`src/rtl/fifo_wptr_ctrl.sv`:
```
// Write-domain half of the async FIFO: owns the write pointer, publishes it in Gray code,
// and turns the synchronised read pointer into full / almost_full / fill-count flags.
module fifo_wptr_ctrl #(
  parameter int ADDR_WIDTH   = 4,
  parameter int AFULL_THRESH = 12,
  parameter int SYNC_STAGES  = 2
) (
  input  logic                  wclk,
  input  logic                  wrst,
  input  logic                  wclk_en,
  input  logic [ADDR_WIDTH:0]   rptr_gray,
  input  logic                  clr_overflow,
  output logic [ADDR_WIDTH-1:0] waddr,
  output logic [ADDR_WIDTH:0]   wptr_gray,
  output logic                  full,
  output logic                  almost_full,
  output logic [ADDR_WIDTH:0]   wr_count,
  output logic                  overflow
);

  localparam int AW = ADDR_WIDTH;
  localparam logic [AW:0] AF_TH = (AW+1)'(AFULL_THRESH);

  logic [SYNC_STAGES-1:0][AW:0] sync_q;
  logic [AW:0] wbin, wbin_next, wgray_next;
  logic [AW:0] rq_gray, rq_bin, full_tgt, fill_next;
  logic        wr_acc;

  always_ff @(posedge wclk or posedge wrst) begin
    if (wrst) sync_q <= '0;
    else      sync_q <= {sync_q[SYNC_STAGES-2:0], rptr_gray};
  end

  assign rq_gray = sync_q[SYNC_STAGES-1];

  always_comb begin
    rq_bin = '0;
    for (int i = 0; i <= AW; i++) rq_bin[i] = ^(rq_gray >> i);
  end

  // Same qualifier the memory uses, so pointer and data never disagree.
  assign wr_acc     = wclk_en & ~full;
  assign wbin_next  = wbin + {{AW{1'b0}}, wr_acc};
  assign wgray_next = wbin_next ^ (wbin_next >> 1);
  // Full when the writer is exactly one lap ahead: top two Gray bits inverted, rest equal.
  assign full_tgt   = {~rq_gray[AW:AW-1], rq_gray[AW-2:0]};
  assign fill_next  = wbin_next - rq_bin;

  always_ff @(posedge wclk or posedge wrst) begin
    if (wrst) begin
      wbin        <= '0;
      waddr       <= '0;
      wptr_gray   <= '0;
      full        <= 1'b0;
      almost_full <= 1'b0;
      wr_count    <= '0;
      overflow    <= 1'b0;
    end else begin
      wbin        <= wbin_next;
      waddr       <= wbin_next[AW-1:0];
      wptr_gray   <= wgray_next;
      full        <= (wgray_next == full_tgt);
      almost_full <= (fill_next >= AF_TH);
      wr_count    <= fill_next;
      overflow    <= (wclk_en & full) | (overflow & ~clr_overflow);
    end
  end

endmodule

```
`config.mk`:
```
export PLATFORM = ihp-sg13g2
export DESIGN_NAME = fifo_wptr_ctrl
export DESIGN_NICKNAME = d
export VERILOG_FILES = /design/src/rtl/fifo_wptr_ctrl.sv
export SDC_FILE = /design/constraint.sdc
export NUM_CORES = 1
export LEC_CHECK = 0
export ABC_AREA = 1
export BUFFER_PORTS_ARGS = -buffer_cell sg13g2_buf_2
export CORE_AREA = 18 18 92 95
export DETAILED_ROUTE_END_ITERATION = 7
export DIE_AREA = 0 0 110 113
export PLACE_DENSITY = 0.7
export SYNTH_ARGS = -nofsm -noshare
export SYNTH_HDL_FRONTEND = slang
export SYNTH_SLANG_ARGS = --single-unit
```
`constraint.sdc`:
```
create_clock -name wclk -period 1.8 [get_ports wclk]
set_clock_uncertainty 0.2 [all_clocks]
set_input_delay 0.27 -clock wclk [delete_from_list [all_inputs] [get_ports wclk]]
set_output_delay 0.27 -clock wclk [all_outputs]
set_load 0.01 [all_outputs]
```
; ---- Word-level counts from Yosys, hierarchy flattened
; Index checks and enable logic that the tools add are counted.
[op_classes]
n_addsub = 2
order_cmp = 1
n_eq_ne = 1
bitwise = 8
reduce_logical = 5
[op_table]
columns = operator, n
row1 = $reduce_xor 5->1, 5
row2 = $add 5x1->5, 1
row3 = $eq 5x5->1, 1
row4 = $ge 5x4->1 const B, 1
row5 = $sub 5x5->5, 1
row6 = $xor 5x4->5, 1
row7 = $and 1x1->1, 3
row8 = $not 1->1, 2
row9 = $not 2->2, 1
row10 = $or 1x1->1, 1
[word_totals]
register_bits = 32
in_bits = 9
wordCells = 26

; ---- Logic depth before layout (Yosys ltp)
[logic_depth]
depth_word = 5
mapped_depth = 14

; ---- Worst setup path after synthesis
; No wires, ideal clock.
[synth_timing]
path_type = input-to-reg
from = input wclk_en
to = register almost_full
arrival_time_ns = 1.084
slack_ns = 0.394
stages = 11
path_buffers = 0
path_cell_list = nand3_1 > xor2_1 > xnor2_1 > nand2_1 > nand2_2 > nand2_2 > nand2_2 > nand2_2 > nand2_1 > nand2_1 > nand3_1
[synth_between]
elab_chain_len = 4
[synth_lines]
columns = element, line
row1 = start: declaration, 10  ; input logic wclk_en,
row2 = $and 1x1->1, 42  ; assign wr_acc = wclk_en & ~full;
row3 = $add 5x1->5, 43  ; assign wbin_next = wbin + {{AW{1'b0}}, wr_acc};
row4 = $sub 5x5->5, 47  ; assign fill_next = wbin_next - rq_bin;
row5 = $ge 5x4->1, 63  ; almost_full <= (fill_next >= AF_TH);
row6 = end signal: assignment, 63
row7 = end: declaration, 16  ; output logic almost_full,
; No other way between the ends.

; ---- Worst setup path in the final report
[layout_timing]
from = register full
to = register almost_full
[layout_between]
elab_chain_len = 5
[layout_lines]
columns = element, line
row1 = start: declaration, 15  ; output logic full,
row2 = start signal: assignment, 62  ; full <= (wgray_next == full_tgt);
row3 = $not 1->1, 42
row4 = $and 1x1->1, 42
row5 = $add 5x1->5, 43
row6 = $sub 5x5->5, 47
row7 = $ge 5x4->1, 63
; No other way between the ends.

==> results.md <==
* Later-pin clock latency in the skew report at 190 ps
* Number of remaining DRC errors at 0
* Final setup vio count at 0
* CP bufs+invs at 1
* Fin crit share at 86.8%
* Crit-path max cell delay at 230 ps
* Initial Util at 37.5%
* Max_slew headroom at 91.0%
* Synthesized area per cell at 20.2 sq um
* Pleak at 201 nW
* Cells after synthesis at 103
* Setup TNS at 0 ps
* Yosys cell types at 17
* Taps Inserted at 0
* Clk pwr share at 10.3%
* Die span in x at 110 um
* Routed vias at 730
* Failing checks: negative hold slack
* Clock sink count at 27
* GRT Util Overall at 4.25%
* Crit Path Class: reg2reg
* RSZ-0062 raised after global routing: no
* Max-fanout violation count at 0
* 1st-iter DRT viols at 43
* Leading area contributor after synthesis: dfrbpq_1
* Max H-tree Level at 2
* Cell row count at 20
* Grt ovf at 0
* Leading cell type in the layout, fill and taps excluded: dfrbpq_1
* Power share of the combinational group at 35.8%
* IO Pins at 26
* DRT Metal2 WL at 1.96 mm
* Psw at 0.000595 W
* P per Cell Area at 846 mW/mm^2
* Most frequent cells in the layout: 27 x dfrbpq_1, 25 x buf_2, 15 x nand2_1
* Metal4 WL at 74 um
* Slew Viols, Final at 0
* Worst Setup Start Kind: register
* Largest net degree at the start of global routing at 9
* Yosys top cell area share at 63.4%
* CTS root buf: buf_4
* Delay-heaviest family, CP: simple AND/OR/NAND/NOR gates
* Core footprint at 0.00555 sq mm
* Fin crit period at 1560 ps
* Synthesized area at 0.00208 sq mm
* Syn_nets at 112
* First-pass GRT wire length at 5.36 mm
* Outcome: finished, violations left
* Yosys reg bits at 27
* Die area at 0.0124 sq mm
* Routed WL at 3.24 mm
* Reg power frac at 53.9%
* Hpwl dp at 2.60 mm
* Pwr Total at 0.00216 W
* Inserted Diodes at 0
* Peak VDD IR at 5.80 mV
* Vias in the first global route at 819
* Crit path max-delay cell type: xor2_1
* Worst slew pin tran at 227 ps
* Crit-path max FO at 4
* Synth warn at 1
* Pre-antenna DRT Iters at 4
* # nets final at 156
* Min-delay worst type: reg2reg
* Final hold vios at 2
* CTS Buffer Depth at 2
* Num CTS Buffers at 5
* Clock-pin slew on the worst setup and hold paths at 50 ps
* RD Place Congestion at 0.483
* Share of layout cells above drive strength 1 at 28.8%
* Critical Path AT at 1440 ps
* Post-CTS Setup Inserts at 0
* CTS tree: built
* Top cells by area, synth: dfrbpq_1 63%, xnor2_1 9.1%, nand2_1 5.2%
* Register area share after synthesis at 63.4%
* Metal3 routed WL at 1.20 mm
* Critical Path RT at 1670 ps
* Fmax at 0.640 GHz
* Max-cap violations at 0
* Avg WL per Cell at 22.2 um
* Critical path cell sequence: inv_4 -> nand3_1 -> xor2_1 -> xnor2_1 -> nand2_1 -> nand2_2 -> nand2_2 -> nand2_2 -> nand2_2 -> nand2_1 -> nand2_1 -> nand3_1
* IO buf count at 25
* Most numerous cell on the critical path: nand2_2
* Critical Path End Type: register
* Sw Ratio at 27.6%
* Power Internal at 0.00156 W
* P&R area growth vs syn at 22.3%
* Drt via density at 5.00
* Post-route ant nets at 0
* Die Height at 113 um
* Initial antenna violation count at 0
* Fill count at 341
* WHS at -1.49 ps
[worst paths after layout]
kind | from | to | slack [ps] | depth (start not counted)
max reg2reg | full | almost_full | 240 | 12
min | sync_q[1] | rq_gray[1] | -1 | 0
max | full | almost_full | 240 | 12
max in group asynchronous | wrst | wptr_gray[0] | 920 | 3
min in group asynchronous | wrst | rq_gray[4] | 180 | 2
min reg2reg | sync_q[1] | rq_gray[1] | -1 | 0
[registers in the layout, summed over array words and instances (netlist names)]
signal and cells:
wbin 5, almost_full 1, rq_gray 5, full 1
wr_count 5, sync_q 5, wptr_gray 4, overflow 1
[what timing repair did]
item	in CTS	in global routing
hold endpoints to repair	8	0
gates resized for setup	0	0
hold buffers	8	0
[cell families after synthesis]
family | synth area share, %
buffers and inverters | 3.83
XOR/XNOR | 13.9
flip-flops | 63.4
AO/OA/AOI/OAI | 1.48
AND/OR/NAND/NOR | 17.3
[power groups by stage]
stage	clock (W)	sequential [W]	combinational, W
global route	0.000254	0.00118	0.000862
floorplan	0	0.00120	0.000482
global placement	0	0.00117	0.000750
detailed placement	0	0.00118	0.000774
finish	0.000222	0.00116	0.000773
CTS	0.000232	0.00117	0.000787
[routing by layer]
layer / global-route usage [%] / vias to the layer above / part of all wire (%)
Metal1: - / 434 / -
Metal2: 12.8 / 289 / 61
Metal3: 5.38 / 7 / 37
Metal4: 0 / 0 / 2.3
Metal5: 0 / - / 0
[area by class of cell]
cell class | count | area, sq um | share of cell area, %
clock inverters | 1 | 5.44 | 0.214
inverters | 13 | 79.8 | 3.13
flip-flops and latches | 27 | 1320 | 51.9
repair buffers | 37 | 386 | 15.2
multi-input cells | 63 | 682 | 26.8
clock buffers | 5 | 72.6 | 2.85
[per-stage QoR]
stage	util [%]	setup WS [ps]	std cells	instance area, sq um
after global placement	42.2	204	132	2340
after CTS	45.9	235	146	2550
after detailed placement	42.2	137	132	2340
after floorplan	-	394	103	2080
after global routing	45.9	109	146	2550
final	45.9	237	146	2550
[cell usage after synthesis]
master    count
nand2b_2      2
dfrbpq_1     27
o21ai_1       1
xnor2_1      13
nand2_2       7
nand4_1       1
inv_4         1
nand2b_1      3
nand3_1      10
inv_1        10
inv_2         2
a21oi_1       1
xor2_1        7
nor3_1        1
nand2_1      15
and2_1        1
a21o_1        1
Power figures use the tool's default switching activity.
